`config.mk`:
```
export PLATFORM = asap7
export DESIGN_NAME = fp_norm_round
export DESIGN_NICKNAME = d
export VERILOG_FILES = /design/src/rtl/fp_pkg.sv /design/src/rtl/lzc_n.sv /design/src/rtl/fp_norm_round.sv
export SDC_FILE = /design/constraint.sdc
export NUM_CORES = 1
export LEC_CHECK = 0
export CORE_MARGIN = 2.5
export CORE_UTILIZATION = 25
export CORNER = TC
export CTS_BUF_LIST = BUFx8_ASAP7_75t_R
export DETAILED_ROUTE_END_ITERATION = 16
export DONT_BUFFER_PORTS = 1
export GPL_ROUTABILITY_DRIVEN = 0
export SLEW_MARGIN = 15
export SYNTH_ARGS = -nofsm -noshare
export SYNTH_HDL_FRONTEND = slang
export SYNTH_HIERARCHICAL = 1
export SYNTH_MINIMUM_KEEP_SIZE = 0
export SYNTH_SLANG_ARGS = --single-unit
```
`constraint.sdc`:
```
# times in ps, capacitances in fF
create_clock -name Clock -period 375 [get_ports Clock]
set_input_delay 37.5 -clock Clock [delete_from_list [all_inputs] [get_ports Clock]]
set_output_delay 37.5 -clock Clock [all_outputs]
set_load 1 [all_outputs]
```
`src/rtl/fp_pkg.sv`:
```
`default_nettype none
// ============================================================================
//  Module      : fp_pkg
//  Description : Shared definitions for the binary32 normalize-and-round
//                stage: format constants, FSM state encoding, the packed
//                output structure and small result-building helpers.
//  Revision    : 1.0 - initial release
// ============================================================================
package fp_pkg;

    localparam int               EXP_W   = 8;
    localparam int               FRAC_W  = 23;
    localparam int               BIAS    = 127;
    localparam logic [EXP_W-1:0] EXP_MAX = 8'hFF;

    typedef enum logic [1:0] {
        ST_IDLE  = 2'd0,
        ST_NORM  = 2'd1,
        ST_ROUND = 2'd2,
        ST_DONE  = 2'd3
    } normState_t;

    typedef struct packed {
        logic              sign;
        logic [EXP_W-1:0]  exp;
        logic [FRAC_W-1:0] frac;
    } fp32_t;

    // Signed infinity: all-ones exponent, zero fraction.
    function automatic fp32_t makeInf(input logic sign);
        fp32_t res;
        res.sign = sign;
        res.exp  = EXP_MAX;
        res.frac = '0;
        return res;
    endfunction

    // Signed zero, used when normalization runs the exponent out.
    function automatic fp32_t makeZero(input logic sign);
        fp32_t res;
        res.sign = sign;
        res.exp  = '0;
        res.frac = '0;
        return res;
    endfunction

endpackage
`default_nettype wire

```
`src/rtl/lzc_n.sv`:
```
`default_nettype none
// ============================================================================
//  Module      : lzc_n
//  Description : Combinational leading-zero counter over an N-bit word.
//                An all-zero input reports N.
//  Revision    : 1.0 - initial release
//  Ports       : i_value  in   N      word to examine
//                o_count  out  CNT_W  number of leading zeros (0..N)
// ============================================================================
module lzc_n #(
    parameter int N     = 24,
    parameter int CNT_W = $clog2(N + 1)
) (
    input  logic [N-1:0]     i_value,
    output logic [CNT_W-1:0] o_count
);

    // Scan LSB to MSB so the highest set bit makes the final assignment.
    always_comb begin
        o_count = CNT_W'(N);
        for (int i = 0; i < N; i++) begin
            if (i_value[i]) begin
                o_count = CNT_W'(N - 1 - i);
            end
        end
    end

endmodule
`default_nettype wire

```
`src/rtl/fp_norm_round.sv`:
```
`default_nettype none
// ============================================================================
//  Module      : fp_norm_round
//  Description : Post-ALU normalize and round-to-nearest-even stage of the
//                binary32 adder. Takes the aligned fraction result, ALU
//                condition codes, pre-normalization exponent and G/R/S bits,
//                and produces a packed binary32 result with Overflow,
//                Underflow and Inexact flags. Valid/ready on both sides.
//  Revision    : 1.0 - initial release
//  Build option: NORM_LZC_EN - when defined, normalization uses a
//                leading-zero counter and completes in a single cycle;
//                otherwise it shifts one bit per cycle. Results are
//                identical, only latency differs.
//  Ports       : Clock     in   1   rising-edge clock
//                Reset_n   in   1   asynchronous active-low reset
//                InValid   in   1   input bundle valid
//                InReady   out  1   stage idle and able to accept
//                Frac      in   N   ALU fraction result
//                Carry     in   1   ALU carry out
//                Neg       in   1   ALU negative flag
//                Zero      in   1   ALU zero flag
//                EffSub    in   1   effective subtraction
//                SignIn    in   1   sign of the larger-exponent operand
//                ExpIn     in   8   biased exponent of the larger operand
//                GRS       in   3   guard/round/sticky from alignment
//                Out       out  32  packed binary32 result
//                OutValid  out  1   Out and flags valid
//                OutReady  in   1   downstream accepts
//                Overflow  out  1   result overflowed to infinity
//                Underflow out  1   result flushed to zero
//                Inexact   out  1   result was rounded
// ============================================================================
module fp_norm_round
    import fp_pkg::*;
#(
    parameter int N = 24
) (
    input  logic             Clock,
    input  logic             Reset_n,
    input  logic             InValid,
    output logic             InReady,
    input  logic [N-1:0]     Frac,
    input  logic             Carry,
    input  logic             Neg,
    input  logic             Zero,
    input  logic             EffSub,
    input  logic             SignIn,
    input  logic [EXP_W-1:0] ExpIn,
    input  logic [2:0]       GRS,
    output logic [31:0]      Out,
    output logic             OutValid,
    input  logic             OutReady,
    output logic             Overflow,
    output logic             Underflow,
    output logic             Inexact
);

    // ------------------------------------------------------------------
    // State
    // ------------------------------------------------------------------
    normState_t       r_state;
    logic [N-1:0]     r_mag;
    logic [EXP_W-1:0] r_exp;
    logic             r_g;
    logic             r_r;
    logic             r_s;
    logic             r_sign;
    fp32_t            r_out;
    logic             r_inReady;
    logic             r_outValid;
    logic             r_overflow;
    logic             r_underflow;
    logic             r_inexact;

    // ------------------------------------------------------------------
    // Capture: magnitude, sign, carry-out renormalization
    // ------------------------------------------------------------------
    logic             w_effCarry;
    logic             w_zeroPath;
    logic [N-1:0]     w_negFrac;
    logic [N-1:0]     w_capMag;
    logic             w_capSign;
    logic             w_capG;
    logic             w_capR;
    logic             w_capS;
    logic [EXP_W:0]   w_capExpWide;
    logic             w_capOverflow;

    assign w_effCarry    = ~EffSub & Carry;
    assign w_zeroPath    = Zero & ~Carry;
    assign w_negFrac     = (~Frac) + {{(N-1){1'b0}}, 1'b1};
    assign w_capExpWide  = {1'b0, ExpIn} + {{EXP_W{1'b0}}, w_effCarry};
    assign w_capOverflow = (w_capExpWide >= {1'b0, EXP_MAX});

    always_comb begin
        w_capMag  = Frac;
        w_capSign = SignIn;
        w_capG    = GRS[2];
        w_capR    = GRS[1];
        w_capS    = GRS[0];
        // A negative difference means the smaller operand won: flip sign.
        if (EffSub && Neg) begin
            w_capMag  = w_negFrac;
            w_capSign = ~SignIn;
        end
        // Carry out of an add: shift right one, bits fall into G/R/S.
        if (w_effCarry) begin
            w_capMag = {1'b1, Frac[N-1:1]};
            w_capG   = Frac[0];
            w_capR   = GRS[2];
            w_capS   = GRS[1] | GRS[0];
        end
    end

    // ------------------------------------------------------------------
    // Normalization step
    // ------------------------------------------------------------------
    logic             w_normDone;
    logic             w_normFlush;
    logic             w_normToRound;
    logic [N-1:0]     w_nextMag;
    logic             w_nextG;
    logic             w_nextR;
    logic [EXP_W-1:0] w_nextExp;

`ifdef NORM_LZC_EN
    localparam int LZ_W = $clog2(N + 1);
    localparam int SH_W = N + 2;

    logic [LZ_W-1:0]  w_lzCount;
    logic [EXP_W-1:0] w_lzExt;
    logic [SH_W-1:0]  w_shifted;

    lzc_n #(
        .N (N)
    ) u_lzc (
        .i_value (r_mag),
        .o_count (w_lzCount)
    );

    assign w_lzExt       = {{(EXP_W-LZ_W){1'b0}}, w_lzCount};
    // G then R enter from the bottom with zeros behind them, exactly as
    // k single-bit shifts would deliver them.
    assign w_shifted     = {r_mag, r_g, r_r} << w_lzCount;
    assign w_normDone    = (w_lzCount == '0);
    // exp <= k means one of the k single steps would have hit zero.
    assign w_normFlush   = ~w_normDone & (r_exp <= w_lzExt);
    assign w_normToRound = 1'b1;
    assign w_nextMag     = w_shifted[SH_W-1:2];
    assign w_nextG       = w_shifted[1];
    assign w_nextR       = w_shifted[0];
    assign w_nextExp     = r_exp - w_lzExt;
`else
    assign w_normDone    = r_mag[N-1];
    // exp of 1 (or 0) would reach zero on this decrement.
    assign w_normFlush   = ~r_mag[N-1] & (r_exp <= {{(EXP_W-1){1'b0}}, 1'b1});
    assign w_normToRound = 1'b0;
    assign w_nextMag     = {r_mag[N-2:0], r_g};
    assign w_nextG       = r_r;
    assign w_nextR       = 1'b0;
    assign w_nextExp     = r_exp - {{(EXP_W-1){1'b0}}, 1'b1};
`endif

    // ------------------------------------------------------------------
    // Round to nearest even
    // ------------------------------------------------------------------
    logic             w_roundUp;
    logic [N:0]       w_rndSum;
    logic [EXP_W:0]   w_rndExpWide;
    logic             w_rndOverflow;
    logic [FRAC_W-1:0] w_rndFrac;
    logic             w_unusedHidden;

    assign w_roundUp     = r_g & (r_r | r_s | r_mag[0]);
    assign w_rndSum      = {1'b0, r_mag} + {{N{1'b0}}, w_roundUp};
    assign w_rndExpWide  = {1'b0, r_exp} + {{EXP_W{1'b0}}, w_rndSum[N]};
    assign w_rndOverflow = (w_rndExpWide >= {1'b0, EXP_MAX});
    // On a mantissa carry-out the low N bits are all zero, which is
    // already the fraction of 0x800000, so no separate mux is needed.
    assign w_rndFrac     = w_rndSum[N-2 -: FRAC_W];
    // Hidden bit is implicit in the packed format.
    assign w_unusedHidden = w_rndSum[N-1];

    // ------------------------------------------------------------------
    // Control FSM with registered outputs
    // ------------------------------------------------------------------
    always_ff @(posedge Clock or negedge Reset_n) begin
        if (!Reset_n) begin
            r_state     <= ST_IDLE;
            r_mag       <= '0;
            r_exp       <= '0;
            r_g         <= 1'b0;
            r_r         <= 1'b0;
            r_s         <= 1'b0;
            r_sign      <= 1'b0;
            r_out       <= '0;
            r_inReady   <= 1'b1;
            r_outValid  <= 1'b0;
            r_overflow  <= 1'b0;
            r_underflow <= 1'b0;
            r_inexact   <= 1'b0;
        end else begin
            case (r_state)
                ST_IDLE: begin
                    if (InValid) begin
                        r_inReady <= 1'b0;
                        if (w_zeroPath) begin
                            r_out       <= '0;
                            r_overflow  <= 1'b0;
                            r_underflow <= 1'b0;
                            r_inexact   <= 1'b0;
                            r_outValid  <= 1'b1;
                            r_state     <= ST_DONE;
                        end else if (w_capOverflow) begin
                            r_out       <= makeInf(w_capSign);
                            r_overflow  <= 1'b1;
                            r_underflow <= 1'b0;
                            r_inexact   <= 1'b1;
                            r_outValid  <= 1'b1;
                            r_state     <= ST_DONE;
                        end else begin
                            r_mag   <= w_capMag;
                            r_exp   <= w_capExpWide[EXP_W-1:0];
                            r_g     <= w_capG;
                            r_r     <= w_capR;
                            r_s     <= w_capS;
                            r_sign  <= w_capSign;
                            r_state <= ST_NORM;
                        end
                    end
                end

                ST_NORM: begin
                    if (w_normDone) begin
                        r_state <= ST_ROUND;
                    end else if (w_normFlush) begin
                        r_out       <= makeZero(r_sign);
                        r_overflow  <= 1'b0;
                        r_underflow <= 1'b1;
                        r_inexact   <= 1'b0;
                        r_outValid  <= 1'b1;
                        r_state     <= ST_DONE;
                    end else begin
                        r_mag   <= w_nextMag;
                        r_g     <= w_nextG;
                        r_r     <= w_nextR;
                        r_exp   <= w_nextExp;
                        r_state <= w_normToRound ? ST_ROUND : ST_NORM;
                    end
                end

                ST_ROUND: begin
                    if (w_rndOverflow) begin
                        r_out      <= makeInf(r_sign);
                        r_overflow <= 1'b1;
                        r_inexact  <= 1'b1;
                    end else begin
                        r_out      <= {r_sign, w_rndExpWide[EXP_W-1:0], w_rndFrac};
                        r_overflow <= 1'b0;
                        r_inexact  <= r_g | r_r | r_s;
                    end
                    r_underflow <= 1'b0;
                    r_outValid  <= 1'b1;
                    r_state     <= ST_DONE;
                end

                ST_DONE: begin
                    // InReady stays low this cycle, so a simultaneous
                    // InValid is taken in the following IDLE cycle.
                    if (OutReady) begin
                        r_outValid <= 1'b0;
                        r_inReady  <= 1'b1;
                        r_state    <= ST_IDLE;
                    end
                end

                default: begin
                    r_state    <= ST_IDLE;
                    r_inReady  <= 1'b1;
                    r_outValid <= 1'b0;
                end
            endcase
        end
    end

    assign InReady   = r_inReady;
    assign OutValid  = r_outValid;
    assign Out       = r_out;
    assign Overflow  = r_overflow;
    assign Underflow = r_underflow;
    assign Inexact   = r_inexact;

endmodule
`default_nettype wire

```
After elaboration in Yosys (flattened, before gate mapping). Cells that the tools add are included.

Flip-flop bits (word level): 75. Input bits: 44. Output and inout bits: 37. Word-level logic and storage cells: 129.

$add $sub $neg: 5. Order comparisons: 3. Equal/unequal tests: 11. Mux-type cells: 66. Bitwise operators: 16. Reductions and logical operators: 12.

Operators by type and width (count): $mux 24 (7); $mux 32 (5); $pmux 32 s3 (1); $pmux 24 s2 (1); $mux 8 (5); $mux 1 (31); $mux 31 (1); $add 24x1->25 (1); $add 24x1->24 const B (1); $not 24->24 (1); $add 8x1->9 (2); $ge 9x8->1 const B (2); $pmux 8 s2 (1); $ne 2x2->1 const B (7); $mux 2 (6); $reduce_and 5->1 (2); $pmux 1 s3 (3); $le 8x1->1 const B (1); $pmux 2 s4 (1); $reduce_and 4->1 (2); $sub 8x1->8 const B (1); $not 1->1 (6); $pmux 1 s2 (3); $reduce_and 6->1 (1); 12 further kinds (21).

Logic depth before layout (Yosys ltp).
Word-level depth: 8. Mapped depth: 8.

Worst setup path after synthesis. OpenSTA, ideal clock, no wires.

Path kind: reg2reg. Start point: reg r_mag[2]. End point: reg r_out (netlist bit Out[22]). Library setup time: 8.7 ps. Arrival time: 366.4 ps. Path slack: -0.1 ps. Stages on the path, launching flop included: 8. Path buffers: 1. Path through: DFFASRHQNx1 -> OR4x1 -> OR4x1 -> BUFx6f -> OR4x1 -> OR5x1 -> OR3x1 -> AO32x1.

Cells in the longest elaborated chain, start to end: 5.

Ends and longest elaborated chain: start, declared (line fp_norm_round.sv:62) `logic [N-1:0] r_mag;`; start signal, assigned (line fp_norm_round.sv:222) `r_mag <= w_capMag;`; start signal, assigned (line fp_norm_round.sv:244) `r_mag <= w_nextMag;`; $add 24x1->25 * (line fp_norm_round.sv:175) `assign w_rndSum = {1'b0, r_mag} + {{N{1'b0}}, w_roundUp};`; $add 8x1->9 (line fp_norm_round.sv:176) `assign w_rndExpWide = {1'b0, r_exp} + {{EXP_W{1'b0}}, w_rndSum[N]};`; $ge 9x8->1 (line fp_norm_round.sv:177) `assign w_rndOverflow = (w_rndExpWide >= {1'b0, EXP_MAX});`; $mux 31 * (line fp_norm_round.sv:253) `if (w_rndOverflow) begin`; $pmux 32 s3 * (line fp_norm_round.sv:203) `case (r_state)`; end signal, assigned (line fp_norm_round.sv:215) `r_out <= makeInf(w_capSign);`; end signal, assigned (line fp_norm_round.sv:254) `r_out <= makeInf(r_sign);`; end signal, assigned (line fp_norm_round.sv:258) `r_out <= {r_sign, w_rndExpWide[EXP_W-1:0], w_rndFrac};`; end, declared (line fp_norm_round.sv:68) `fp32_t r_out;`.

Mark *: on every way between the ends. The rest lies on a longest branch, timed or not. A chain may end at the register's enable or synchronous reset.

Worst setup path in the final report.
Start point: reg r_mag[6]. End point: reg r_out (netlist bit Out[22]).

Same word-level chain as after synthesis.

==> results_dict.tcl <==
set metrics [dict create \
    clockBufferDepth 2 \
    use_m4_pct 2.47 \
    cp.required_ps 423 \
    die_w_um 22.9 \
    worst_pin_slew_ps 166 \
    area_growth_pct 13.0 \
    maxCapViolCount 0 \
    whs_ps 6.48 \
    route.vias.total 6143 \
    drt_pass1_iterations 4 \
    postCtsSetupBuffers 0 \
    path_class "reg2reg" \
    end_kind "flop" \
    placement.io_buffers 0 \
    dr_wl_m4_um 290 \
    path_common_cell "OR4x1" \
    ys_ff_latch 75 \
    drc 0 \
    yosysSeqAreaShare_pct 35.6 \
    clk_pin_slew_ps 17 \
    crit_chain "OR4x1, OR4x1, OR4x1, OR5x1, OR3x1, AO32x1" \
    totalWireLength_um 2130 \
    grt_max_degree 76 \
    cts_tree "done" \
    n_antenna_cell 0 \
    max_freq_mhz 2890 \
    relSlewSlack_pct 48.2 \
    cp-start-kind "flop" \
    start_util_pct 25.5 \
    critPathSlowestCell "OR5x1" \
    nets 742 \
    cts_root_buf "BUFx8" \
    synthTopCellsByCount "INVx1 (80), DFFASRHQNx1 (75), AO21x1 (42)" \
    p_leak_nw 59.2 \
    die-area_um2 523 \
    setup_viol 0 \
    yosysTopAreaCellShare_pct 35.6 \
    tns_ps 0 \
    insertion_delay_ps 54 \
    path_max_fanout 5 \
    crit_arrival_ps 393 \
    hold_violations 0 \
    routed-wl-m3_um 867 \
    core_um2 313 \
    drt-m2-wl_um 892 \
    ys_async_sr_fraction_pct 100 \
    synth_area_per_cell_um2 0.131 \
    drive_above_1_share_pct 26.7 \
    yosys_warnings 32 \
    fin_crit_sh_pct 92.2 \
    max_stage_delay_ps 64 \
    ant_nets 0 \
    syn_inst 607 \
    status "finished, final reports clean" \
    vias_per_cell 7.37 \
    hold_buffers 3 \
    synthFlopType "DFFASRHQNx1" \
    cts_buffers 9 \
    irDropWorstVdd_v 0.00293 \
    wire_per_inst_um 2.56 \
    drv_slew 0 \
    use_m2_pct 11.9 \
    drt_iter0_markers 153 \
    clkSinkCount 75 \
    grt_pass1_vias 5349 \
    track_usage_pct 4.82 \
    period_needed_ps 346 \
    netlist_area_um2 79.8 \
    skew_ps 3.28 \
    yosysUniqueCellTypes 36 \
    min_path_type "in2reg" \
    m3_usage_pct 7.85 \
    yosysMostFrequentCell "INVx1" \
    die_y_um 22.9 \
    power.density_nw_per_um2 17000 \
    grt_pass1_wl_um 3180 \
    core.rowCount 65 \
    ff2ff_setup_slack_ps 29 \
    synth.area.top_cells "DFFASRHQNx1 (36%), OA21x2 (5.1%), AO21x1 (4.6%)" \
    gr-total-overflow 0 \
    hpwl_um 1730 \
    synth_top_area_cell "DFFASRHQNx1" \
    htree_levels 3 \
    ios 81 \
    rsz0062_at_grt "no" \
    gr-max-usage-layer "M2" \
]
==> cell families (layout without fill, tap and decap cells) <==
group / Yosys count / in the layout / share of synthesized area [%]
compound gates: 201 / 201 / 29.4
simple gates: 183 / 183 / 21.1
flops: 75 / 75 / 35.6
other cells: 1 / 75 / 0.0548
buf+inv: 118 / 140 / 7.95
xor+xnor: 29 / 29 / 5.85
==> per-stage QoR <==
stage	worst slack (ps)	instance area [um^2]	std cells	total power (W)	utilization (%)
finish	29.3	90.1	833	0.00153	28.8
global route	21.1	90.1	833	0.00160	28.8
CTS	30.1	90.1	833	0.00154	28.8
detailed placement	33.5	87.7	814	0.00136	28.0
global placement	34.0	87.7	814	0.00135	28.0
floorplan	0.192	83.0	681	0.00119	-
==> worst max-delay path, delay by kind of cell, from the launching register on <==
kind,cells,cell delay (ps)
AND/OR/NAND/NOR,5,248
flip-flops,1,61
AO/OA/AOI/OAI,1,29
==> cell usage in the layout, fill, tap and decap left out, types with 16 or more instances in the layout <==
cell / netlist / layout
AO32x1: 29 / 29
AND2x2: 19 / 19
BUFx3: 0 / 39
INVx1: 80 / 81
OR2x2: 16 / 16
XNOR2x2: 16 / 16
OR3x1: 30 / 30
NAND2x1: 33 / 33
AO21x1: 42 / 42
TIEHIx1: 1 / 75
OR4x1: 19 / 19
AND3x1: 36 / 36
DFFASRHQNx1: 75 / 75
AOI21x1: 23 / 23
OA21x2: 40 / 40
==> cell type report <==
class,instances,area (um^2)
clock inverters,6,0.379
flip-flops and latches,75,28.4
multi-input cells,413,45.0
fillers,1494,223
clock buffers,10,1.75
repair buffers,44,4.02
tie cells,75,3.28
inverters,80,3.50
well taps,130,3.79
==> worst paths after layout <==
path,startpoint,end,depth (start not counted)
max in group asynchronous,Reset_n,InReady,2
min,Frac[9],r_mag[8],3
max,r_mag[6],Out[22],6
max reg2reg,r_mag[6],Out[22],6
min in group asynchronous,Reset_n,Overflow,2
min reg2reg,OutValid,OutValid,1
==> where the power goes <==
group	leakage [nW]	total [W]	switching, W	internal, W
Sequential	13.5	0.000490	0.0000733	0.000417
Combinational	43.0	0.000861	0.000466	0.000395
Clock	2.75	0.000183	0.0000880	0.0000951
==> registers in the layout, summed over array words and instances, names as in the netlist <==
| name | count |
|---|---|
| InReady | 1 |
| r_s | 1 |
| r_exp | 8 |
| r_r | 1 |
| OutValid | 1 |
| Overflow | 1 |
| Out | 32 |
| Inexact | 1 |
| Underflow | 1 |
| r_sign | 1 |
| r_g | 1 |
| r_mag | 24 |
| r_state | 2 |
==> metal layers <==
layer | vias up | share of wire, %
M7 | - | 0
M6 | 0 | 0
M5 | 0 | 3.9
M4 | 46 | 14
M3 | 396 | 41
M2 | 3403 | 42
M1 | 2298 | -
No activity file was read; power rests on OpenSTA's default activity.
